==> config.mk <==
export PLATFORM = asap7
export DESIGN_NAME = rf_access_ctrl
export DESIGN_NICKNAME = d
export VERILOG_FILES = /design/src/rtl/rf_access_ctrl.sv
export SDC_FILE = /design/constraint.sdc
export NUM_CORES = 1
export LEC_CHECK = 0
export ABC_AREA = 1
export BUFFER_PORTS_ARGS = -buffer_cell BUFx3_ASAP7_75t_R
export CAP_MARGIN = 0
export CORE_ASPECT_RATIO = 0.9
export CORE_MARGIN = 1
export CORE_UTILIZATION = 35
export CORNER = TC
export CTS_CLUSTER_DIAMETER = 20
export CTS_CLUSTER_SIZE = 16
export DETAILED_ROUTE_END_ITERATION = 10
export PLACE_DENSITY_LB_ADDON = 0.25
export SYNTH_ARGS = -nofsm -noshare
export SYNTH_HDL_FRONTEND = slang
export SYNTH_SLANG_ARGS = --single-unit
export TNS_END_PERCENT = 20
==> constraint.sdc <==
# times in ps, capacitances in fF
create_clock -name clk -period 768 [get_ports clk]
set_clock_uncertainty 15 [all_clocks]
set_input_delay 76.8 -clock clk [delete_from_list [all_inputs] [get_ports clk]]
set_output_delay 76.8 -clock clk [all_outputs]
set_load 3 [all_outputs]
==> src/rtl/rf_access_ctrl.sv <==
// Sequencer between a requester and the BR register file: read, optional write, response.
// Define RF_ZERO_GUARD_EN to make register 0 read as zero and ignore writes to it.
module rf_access_ctrl (
  input  logic        clk,
  input  logic        rst_n,
  input  logic        req_valid,
  output logic        req_ready,
  input  logic [4:0]  req_rs,
  input  logic [4:0]  req_rt,
  input  logic [4:0]  req_rd,
  input  logic        req_we,
  input  logic [31:0] req_wdata,
  output logic        rsp_valid,
  input  logic        rsp_ready,
  output logic [31:0] rsp_a,
  output logic [31:0] rsp_b,
  output logic [4:0]  rf_adrsReadA,
  output logic [4:0]  rf_adrsReadB,
  output logic [4:0]  rf_adrsWrite,
  output logic        rf_RegEn,
  output logic [31:0] rf_write,
  input  logic [31:0] rf_readA,
  input  logic [31:0] rf_readB,
  output logic [15:0] wr_count
);

  typedef enum logic [1:0] {
    IDLE,
    READ,
    WRITE,
    RESP
  } state_t;

`ifdef RF_ZERO_GUARD_EN
  localparam bit ZG = 1'b1;
`else
  localparam bit ZG = 1'b0;
`endif

  state_t state;
  logic   we_q;
  logic   wr_en;
  logic   zero_a;
  logic   zero_b;

  assign wr_en  = we_q && !(ZG && rf_adrsWrite == 5'd0);
  assign zero_a = ZG && rf_adrsReadA == 5'd0;
  assign zero_b = ZG && rf_adrsReadB == 5'd0;

  always_ff @(posedge clk or negedge rst_n) begin
    if (!rst_n) begin
      state        <= IDLE;
      req_ready    <= 1'b0;
      rsp_valid    <= 1'b0;
      rsp_a        <= '0;
      rsp_b        <= '0;
      rf_adrsReadA <= '0;
      rf_adrsReadB <= '0;
      rf_adrsWrite <= '0;
      rf_RegEn     <= 1'b0;
      rf_write     <= '0;
      we_q         <= 1'b0;
      wr_count     <= '0;
    end else begin
      if (rf_RegEn && wr_count != 16'hFFFF)
        wr_count <= wr_count + 16'd1;
      unique case (state)
        IDLE: begin
          req_ready <= 1'b1;
          if (req_valid && req_ready) begin
            rf_adrsReadA <= req_rs;
            rf_adrsReadB <= req_rt;
            rf_adrsWrite <= req_rd;
            rf_write     <= req_wdata;
            we_q         <= req_we;
            req_ready    <= 1'b0;
            state        <= READ;
          end
        end
        READ: begin
          // Capture happens before any write, so operands are pre-write values.
          rsp_a <= zero_a ? 32'd0 : rf_readA;
          rsp_b <= zero_b ? 32'd0 : rf_readB;
          if (we_q) begin
            rf_RegEn <= wr_en;
            state    <= WRITE;
          end else begin
            rsp_valid <= 1'b1;
            state     <= RESP;
          end
        end
        WRITE: begin
          rf_RegEn  <= 1'b0;
          rsp_valid <= 1'b1;
          state     <= RESP;
        end
        RESP: begin
          if (rsp_ready) begin
            rsp_valid <= 1'b0;
            req_ready <= 1'b1;
            state     <= IDLE;
          end
        end
        default: state <= IDLE;
      endcase
    end
  end

endmodule

==> key figures, run 1 <==
Run status
  • Outcome: finished with violations
  • Violated checks: negative hold slack

Drt
  • Vias: about 7000
  • ANT nets after route: 0
  • Pre-Repair DR Iteration Count: 3
  • Drt total wl: 2018 um
  • DR WL/cell: 1.639 um
  • DRC violations left: 0
  • Vias per std cell: 5.580
  • Iter 0 DRT Violations: 161

Placed design
  • Hpwl dp: 1452 um
  • Placed cell area: 119.2 um^2
  • GP Congestion: ~0.54
  • Port bufs: ~250
  • Placed cells: 1087
  • Minimum setup slack after placement: 470.4 ps

Power
  • Peak VDD IR: 0.001978 V
  • Leakage: 95.94 nW
  • Power consumption: 1.104 mW
  • Pwr dens: roughly 8300 mW/mm^2

Yosys
  • Synth area leader: DFFASRHQNx1
  • Netlist Area Pre-Place: 90.86 um^2
  • #FFs+latches synth: 133
  • Async SR Flop Fraction: 100.0%
  • Prevailing post-synth register cell: DFFASRHQNx1
  • Area share of the largest cell type after synthesis: 55.49%
  • Mapped Cells: 621
  • Synth area leaders: DFFASRHQNx1 55%, NOR2x1 8.0%, AO21x1 6.8%, INVx1 6.6%, NAND2x1 5.8%
  • Most common library cells after synthesis: 137 x INVx1, 133 x DFFASRHQNx1, 83 x NOR2x1
  • Register area share after synthesis: 55.49%
  • Most frequent cell after synthesis: INVx1
  • Avg Inst Size Synth: ~0.15 um^2
  • Yosys cell types: 27
  • Synth warn: 1

CTS
  • Post CTS Setup Buffer Count: 0
  • Num CTS Buffers: 17
  • Clock-pin slew on the worst setup and hold paths: 18 ps
  • H-tree depth: 4
  • Post-CTS Resized: 0
  • Root Driver: BUFx4
  • Clk sink count: 133
  • Clock Latency Late Sink: 86 ps
  • Max Buffers Root-to-Sink: 2
  • CTS tree: done

Layout
  • Non-Filler Instances: approximately 1200
  • ANT cells: 0
  • Nets@finish: ~1200
  • Share of cells above drive strength 1: 42.27%
  • Final core utilization: 51.70%
  • Synth-to-layout area growth: 45.88%
  • Finished layout cell area: roughly 130 um^2

Critical path
  • Most Frequent Cell on Critical Path: NOR2x1
  • Req. time, crit path: 828 ps
  • Crit path max fanout: 129
  • Critical path's top delay family: buffers and inverters
  • Critical path class: reg2reg
  • Critical Path AT: between 300 and 400 ps
  • Slowest Stage Delay on Critical Path: 69 ps
  • CP max-delay cell: DFFASRHQNx1
  • Worst-path cell chain: INVx1 > NOR2x1 > BUFx6f > NOR2x1 > AO21x1
  • Critical Path End Type: flip-flop
  • Origin of the critical flop-to-flop path: state[1]
  • RR Endpoint: rsp_b[3]
  • R2R depth: 5
  • Crit path launch type: flip-flop
  • Buf/Inv on CP: 2
  • Worst reg-to-reg setup slack: 443 ps

GRT
  • GRT Overall Usage: 7.692%
  • Vias in the first global route: approximately 6800
  • Largest net degree at the start of global routing: 130
  • First-pass GRT wire length: 3287 um
  • Global route total overflow: 0

Floorplanning
  • # IOs: 246
  • Core box area: 256.4 um^2
  • Starting Density: 35.44%
  • Die extent in x: 18.98 um
  • FP Rows: between 50 and 60
  • Full die area: 328.1 um^2
  • Die H: 17.29 um

Timing
  • Rel. slew slack: 7.641%
  • Endpoints failing setup: 0
  • Max-slew violation count: 0
  • Fmax: 3078 MHz
  • Hold_ws: -3.296 ps
  • RSZ-0062 raised after global routing: no
  • Final count of hold timing violations: 1
  • Final worst slack: 443.1 ps
  • Setup TNS: 0 ps
  • Final min period: 324.9 ps
  • Fin crit share: 42.31%
  • Slew of the pin with the lowest slew margin: 295.5 ps

Job
  • MaxCap Viol Count: 0

Hold path
  • Worst Hold Class: in2async
[report_power, final]
group          internal (mW)  switching [mW]
registers              0.325          0.0699
logic                  0.262           0.253
clock network          0.101          0.0932
total                  0.688           0.416
[cell type report]
type                            instances  area, um^2
Clock buffer                           18       3.441
Clock inverter                         13       1.648
Fill cell                            1364       123.8
Inverter                              139       6.124
Multi-Input combinational cell        322       31.77
Sequential cell                       133       50.42
Tap cell                              112       3.266
Tie cell                              133       5.817
Timing Repair Buffer                  361       30.06
[kinds of logic after synthesis]
group	share of synthesized area [%]
simple gates	19.43
compound gates	13.94
other cells	0.04814
flops	55.49
xor+xnor	1.589
buf+inv	9.499
[worst register-to-register path, stage by stage (launching register included)]
cell and delay, ps:
DFFASRHQNx1 69, INVx1 25, NOR2x1 17, BUFx6f 49, NOR2x1 113, AO21x1 30
[cells in the final DEF (no fill, tap or decap), drive strengths merged, types with 6 or more instances in the layout]
cell type / count
BUF: 379
INV: 150
DFFASRHQN: 133
TIEHI: 133
NOR2: 93
AO21: 71
NAND2: 65
OA21: 48
XOR2: 9
AOI21: 7
AND2: 6
[worst max path at each step]
stage,start,endpoint,cells past startpoint
finish,state[1],rsp_b[3],5
global route,state[1],rsp_b[27],5
CTS,rf_RegEn,rf_RegEn,2
detailed placement,req_valid,rf_write[7],6
global placement,state[1],rsp_a[27],5
floorplan,wr_count[4],wr_count[7],6
[per-layer routing]
layer	global-route usage [%]	routed length, um
M4	4.071	221
M5	3.020	112
M6	0	0
M3	14.49	930
M7	0	0
M2	16.51	753
[state kept, by name (all words and copies together), names as in the netlist]
register	count
req_ready	1
rf_RegEn	1
rf_adrsReadA	5
rf_adrsReadB	5
rf_adrsWrite	5
rf_write	32
rsp_a	32
rsp_b	32
rsp_valid	1
state	2
we_q	1
wr_count	16
[repair_timing]
action / in CTS / in global routing
endpoints found under the hold margin: 113 / 0
hold buffers: 113 / 0
endpoints found under the setup margin: 0 / 0
Power figures use the tool's default switching activity.
==> run 2, diff against run 1 <==
Clock period 768 ps to 270 ps, I/O delays scaled along.
==> key figures, run 2 (synthesized netlist as in run 1, its figures left out) <==
Run status
  • Outcome: finished clean

Critical path
  • Critical Path End Type: flip-flop
  • Critical path class: reg2reg
  • Critical path origin: state[1]
  • Crit path launch type: flip-flop
  • Critical Path AT: 313 ps (-72 ps)
  • Origin of the critical flop-to-flop path: state[1]
  • Req. time, crit path: 320 ps (-509 ps)
  • Crit path max fanout: 23 (-82%)

Layout
  • Share of cells above drive strength 1: 57.18% (+15 points)
  • # fillers: 1171 (-14%)
  • ANT cells: 0 (unchanged)
  • Largest regs: rf_write (32), rsp_a (32), rsp_b (32)
  • Commonest non-fill, non-tap cell in the layout: BUFx2
  • Most frequent cells in the layout: 460 x BUFx2, 264 x BUFx3, 133 x INVx1, 133 x DFFASRHQNx1, 133 x TIEHIx1
  • Finished layout cell area: 162.0 um^2 (+22%)
  • Synth-to-layout area growth: 78.34%
  • Nets@finish: 1601 (+31%)

Power
  • Peak VDD IR: 0.006427 V (+220%)
  • Pwr dens: 21700 mW/mm^2 (+160%)
  • Leakage: 129.3 nW (+35%)

Timing
  • Rel. slew slack: 59.25% (+52 points)
  • Hold_ws: 3.215 ps (+6.511 ps)
  • Final count of hold timing violations: 0 (-1)
  • Max-slew violation count: 0 (unchanged)
  • Fmax: 3796 MHz (+23%)
  • Endpoints failing setup: 0 (unchanged)
  • RSZ-0062 raised after global routing: yes
  • Final min period: 263.5 ps (-61.44 ps)
  • Slew of the pin with the lowest slew margin: 130.4 ps (-165.1 ps)
  • Setup TNS: 0 ps (unchanged)
  • Fin crit share: 97.58% (+55 points)

CTS
  • Num CTS Buffers: 17 (unchanged)
  • H-tree depth: 4 (unchanged)
  • Max Buffers Root-to-Sink: 2 (unchanged)
  • Clock Latency Late Sink: 85 ps (about the same)
  • Root Driver: BUFx4
  • Clk sink count: 133 (unchanged)
  • CTS tree: done
  • Clock-pin slew on the worst setup and hold paths: 16 ps (-3 ps)

Job
  • MaxCap Viol Count: 0 (unchanged)

Drt
  • Wire length on M4: 255 um (+15%)
  • Iter 0 DRT Violations: 124 (-23%)
  • M3 WL post-DR: 1353 um (+45%)
  • Drt total wl: 2590 um (+28%)
  • Vias per std cell: 5.460 (-2.2%)
  • Wire length on M2: 852 um (+13%)
  • DRC violations left: 0 (unchanged)
  • ANT nets after route: 0 (unchanged)
  • Pre-Repair DR Iteration Count: 4 (+1)
  • Vias: 8785 (+28%)
  • DR WL/cell: 1.610 um (-1.8%)

Placed design
  • Placed cell area: 122.5 um^2 (+2.7%)
  • GP Congestion: 0.5483 (+1.2%)
  • Port bufs: 245 (unchanged)
  • Hpwl dp: 1530 um (+5.4%)

Floorplanning
  • Die extent in x: 18.98 um (unchanged)
  • # IOs: 246 (unchanged)
  • Starting Density: 35.44% (unchanged)
  • Die H: 17.29 um (unchanged)
  • Core box area: 256.4 um^2 (unchanged)
  • FP Rows: 56 (unchanged)
  • Full die area: 328.1 um^2 (unchanged)

GRT
  • Vias in the first global route: 7410 (+9.7%)
  • Largest net degree at the start of global routing: 50 (-62%)
  • Global route total overflow: 0 (unchanged)
  • First-pass GRT wire length: 3523 um (+7.2%)
  • GRT Overall Usage: 8.309% (+0.62 points)

Hold path
  • Worst Hold Class: in2async
==> run 2: cell types whose count changed in the layout (fill, tap and decap cells not counted), moves of 2 or more <==
cell / change
BUFx2: +346
BUFx3: +19
INVx1: -4
BUFx6f: +5
INVx2: +4
BUFx12f: +6
CKINVDCx5p33: -2
==> run 2: through the flow <==
stage / power (mW) / cells / worst slack (ps) / utilization [%]
2_1_floorplan: 2.097 / 753 / 7.117 / -
3_3_place_gp: 2.617 / 1117 / 18.78 / 47.78
3_5_place_dp: 2.624 / 1117 / 16.11 / 47.78
4_1_cts: 3.408 / 1378 / 0.3599 / 56.27
5_1_grt: 3.630 / 1609 / -2.115 / 63.21
6_report: 3.517 / 1609 / 6.533 / 63.21
==> run 2: critical path: stages (launching register included) <==
cell	delay, ps
DFFASRHQNx1	64
INVx2	18
NOR2x1	16
BUFx10	36
BUFx12f	30
NOR2x1	15
AO21x1	20
BUFx2	19
==> run 2: metal layers <==
| metal | part of all wire, % | up-vias | track usage [%] |
|---|---|---|---|
| M5 | 5.0 | 0 | 3.120 |
| M6 | 0 | 0 | 0 |
| M3 | 52 | 543 | 16.75 |
| M2 | 33 | 4615 | 16.83 |
| M7 | 0 | - | 0 |
| M1 | - | 3457 | - |
| M4 | 9.8 | 170 | 4.213 |
==> run 2: final cells by class <==
cell class / instances / area [um^2] / share of cell area (%)
Inverter: 139 / 6.182 / 3.815
Multi-Input combinational cell: 322 / 31.83 / 19.64
Clock buffer: 18 / 3.543 / 2.186
Sequential cell: 133 / 50.42 / 31.11
Clock inverter: 13 / 1.458 / 0.8998
Tap cell: 112 / 3.266 / 2.015
Tie cell: 133 / 5.817 / 3.590
Timing Repair Buffer: 739 / 59.53 / 36.74
==> run 2: report_power, final <==
part	switching, mW	internal, mW	total [mW]
registers	0.193	0.924	1.12
logic	0.840	0.999	1.84
clock network	0.264	0.297	0.561
==> run 2: worst paths after layout <==
path | to | slack (ps) | depth (start not counted)
max | rsp_b[24] | 7 | 7
min | wr_count[4] | 3 | 5
max reg2reg | rsp_b[24] | 7 | 7
min reg2reg | rsp_valid | 54 | 2
max in group asynchronous | rsp_valid | 175 | 5
min in group clk | state[1] | 9 | 6
==> run 2: repair_timing <==
action | CTS | global route
setup endpoints to repair | 0 | 35
resized for setup | 0 | 15
hold endpoints to repair | 249 | 115
hold buffers | 230 | 230
setup buffers | 0 | 1
==> run 3, diff against run 2 <==
Settings changed: GPL_TIMING_DRIVEN from default to 0.
==> key figures, run 3 (synthesized netlist as in run 1, its figures left out) <==
CTS
  • Clk sink count: 133 (unchanged)
  • H-tree depth: 4 (unchanged)
  • Clock-pin slew on the worst setup and hold paths: 15 ps (about the same)
  • Clock Latency Late Sink: 84 ps (about the same)
  • Root Driver: BUFx4
  • Num CTS Buffers: 17 (unchanged)
  • Max Buffers Root-to-Sink: 2 (unchanged)
  • CTS tree: done

Drt
  • Iter 0 DRT Violations: 152 (+23%)
  • ANT nets after route: 0 (unchanged)
  • Pre-Repair DR Iteration Count: 4 (unchanged)
  • DR WL/cell: 1.678 um (+4.2%)
  • Vias: 8951 (+1.9%)
  • Vias per std cell: 5.522 (+1.1%)
  • Drt total wl: 2720 um (+5.0%)
  • DRC violations left: 0 (unchanged)

Floorplanning
  • Core box area: 256.4 um^2 (unchanged)
  • Full die area: 328.1 um^2 (unchanged)
  • Die H: 17.29 um (unchanged)
  • # IOs: 246 (unchanged)
  • Die extent in x: 18.98 um (unchanged)
  • Starting Density: 35.44% (unchanged)
  • FP Rows: 56 (unchanged)

Layout
  • # fillers: 1176 (+0.43%)
  • Largest regs: rf_write (32), rsp_a (32), rsp_b (32)
  • Final core utilization: 63.61% (+0.40 points)
  • Nets@finish: 1612 (+0.69%)
  • Non-Filler Instances: 1621 (+0.75%)
  • Commonest non-fill, non-tap cell in the layout: BUFx2
  • Finished layout cell area: 163.1 um^2 (+0.64%)
  • Share of cells above drive strength 1: 57.32% (+0.14 points)
  • ANT cells: 0 (unchanged)
  • Most frequent cells in the layout: 466 x BUFx2, 272 x BUFx3, 136 x INVx1
  • Synth-to-layout area growth: 79.48%

Power
  • Peak VDD IR: 0.005288 V (-18%)
  • Power consumption: 3.397 mW (-3.4%)
  • Leakage: 129.4 nW (+0.11%)
  • Pwr dens: 20830 mW/mm^2 (-4.0%)

Hold path
  • Hold depth: 5
  • Min-delay src: req_rs[4]
  • Worst Hold Class: in2reg
  • Hold Path End: rf_adrsReadA[4]

Timing
  • Fin crit share: 97.83% (+0.25 points)
  • Final worst slack: 5.846 ps (-0.6868 ps)
  • Fmax: 3786 MHz (-0.26%)
  • Rel. slew slack: 43.90% (-15 points)
  • Endpoints failing setup: 0 (unchanged)
  • Max-slew violation count: 0 (unchanged)
  • Slew of the pin with the lowest slew margin: 179.5 ps (+49.11 ps)
  • Final count of hold timing violations: 0 (unchanged)
  • Final min period: 264.2 ps (+0.6868 ps)

Placed design
  • Minimum setup slack after placement: -10.44 ps (-26.55 ps)
  • GP Congestion: 0.5476 (-0.13%)
  • Hpwl dp: 1595 um (+4.3%)
  • Placed cell area: 122.2 um^2 (-0.21%)
  • Port bufs: 245 (unchanged)
  • Placed cells: 1112 (-0.45%)

Critical path
  • Critical path class: reg2reg
  • Critical Path AT: 312 ps (about the same)
  • Critical Path End Type: flip-flop
  • RR Endpoint: wr_count[7]
  • Crit path max fanout: 4 (-83%)
  • Crit path launch type: flip-flop
  • Origin of the critical flop-to-flop path: wr_count[0]
  • Worst reg-to-reg setup slack: 6 ps (about the same)
  • R2R depth: 6 (-1)
  • Req. time, crit path: 318 ps (about the same)

GRT
  • Global route total overflow: 0 (unchanged)
  • Vias in the first global route: 7576 (+2.2%)
  • GRT Overall Usage: 8.558% (+0.25 points)
  • Largest net degree at the start of global routing: 53 (+6.0%)
  • First-pass GRT wire length: 3622 um (+2.8%)

Job
  • MaxCap Viol Count: 0 (unchanged)

Run status
  • Outcome: finished clean
==> run 3: cell count changes in the layout (fill, tap and decap cells not counted), sizes merged <==
cell     change
BUF         +12
INV          -2
CKINVDC      +1
NAND2        +1
==> run 3: power by group <==
group | internal, mW | leakage, nW | switching, mW
registers | 0.924 | 23.2 | 0.199
clock network | 0.317 | 7.08 | 0.262
logic | 0.884 | 99.1 | 0.810
total | 2.13 | 129 | 1.27
==> run 3: area by class of cell <==
class	instances	area, um^2	area share (%)
Clock inverter	12	1.560	0.9566
Clock buffer	20	3.849	2.360
Multi-Input combinational cell	323	32.05	19.65
Timing Repair Buffer	723	57.46	35.23
Tap cell	112	3.266	2.003
Tie cell	133	5.817	3.567
Sequential cell	133	50.42	30.92
Buffer	26	2.522	1.547
Inverter	139	6.138	3.764
==> run 3: worst max path at each step <==
stage | start | endpoint | slack (ps) | cells past startpoint
2_1_floorplan | wr_count[4] | wr_count[7] | 7 | 6
3_3_place_gp | wr_count[4] | wr_count[6] | -9 | 6
3_5_place_dp | wr_count[4] | wr_count[6] | -10 | 6
4_1_cts | wr_count[2] | wr_count[10] | -4 | 6
5_1_grt | state[0] | rf_adrsReadB[3] | -5 | 6
6_report | wr_count[0] | wr_count[7] | 6 | 6
==> run 3: metrics by stage <==
step | hold slack, ps | setup TNS (ps)
floorplan | -9.163 | 0
global placement | 28.06 | -25.84
detailed placement | 28.72 | -36.37
CTS | -52.07 | -5.464
global route | 0.2444 | -6.432
finish | 4.207 | 0
==> run 3: what timing repair did <==
| item | 4_1_cts | 5_1_grt |
|---|---|---|
| cloned | 1 | 0 |
| setup buffers | 5 | 13 |
| pin swaps | 2 | 6 |
| hold buffers | 231 | 227 |
| endpoints found under the setup margin | 5 | 54 |
| resized for setup | 0 | 4 |
| endpoints found under the hold margin | 154 | 115 |
==> run 3: per-layer routing <==
| layer | track usage, % | routed length (um) | vias up |
|---|---|---|---|
| M2 | 17.56 | 891 | 4688 |
| M5 | 3.095 | 113 | 0 |
| M4 | 4.023 | 296 | 154 |
| M7 | 0 | 0 | - |
| M3 | 17.40 | 1419 | 628 |
| M1 | - | - | 3481 |
| M6 | 0 | 0 | 0 |
==> run 3: critical path: stages (launching register included) <==
cell and delay (ps):
DFFASRHQNx1 78, BUFx3 30, NOR3x1 24, NAND2x1 32
NOR2x1 18, NAND2x1 12, XOR2x2 33
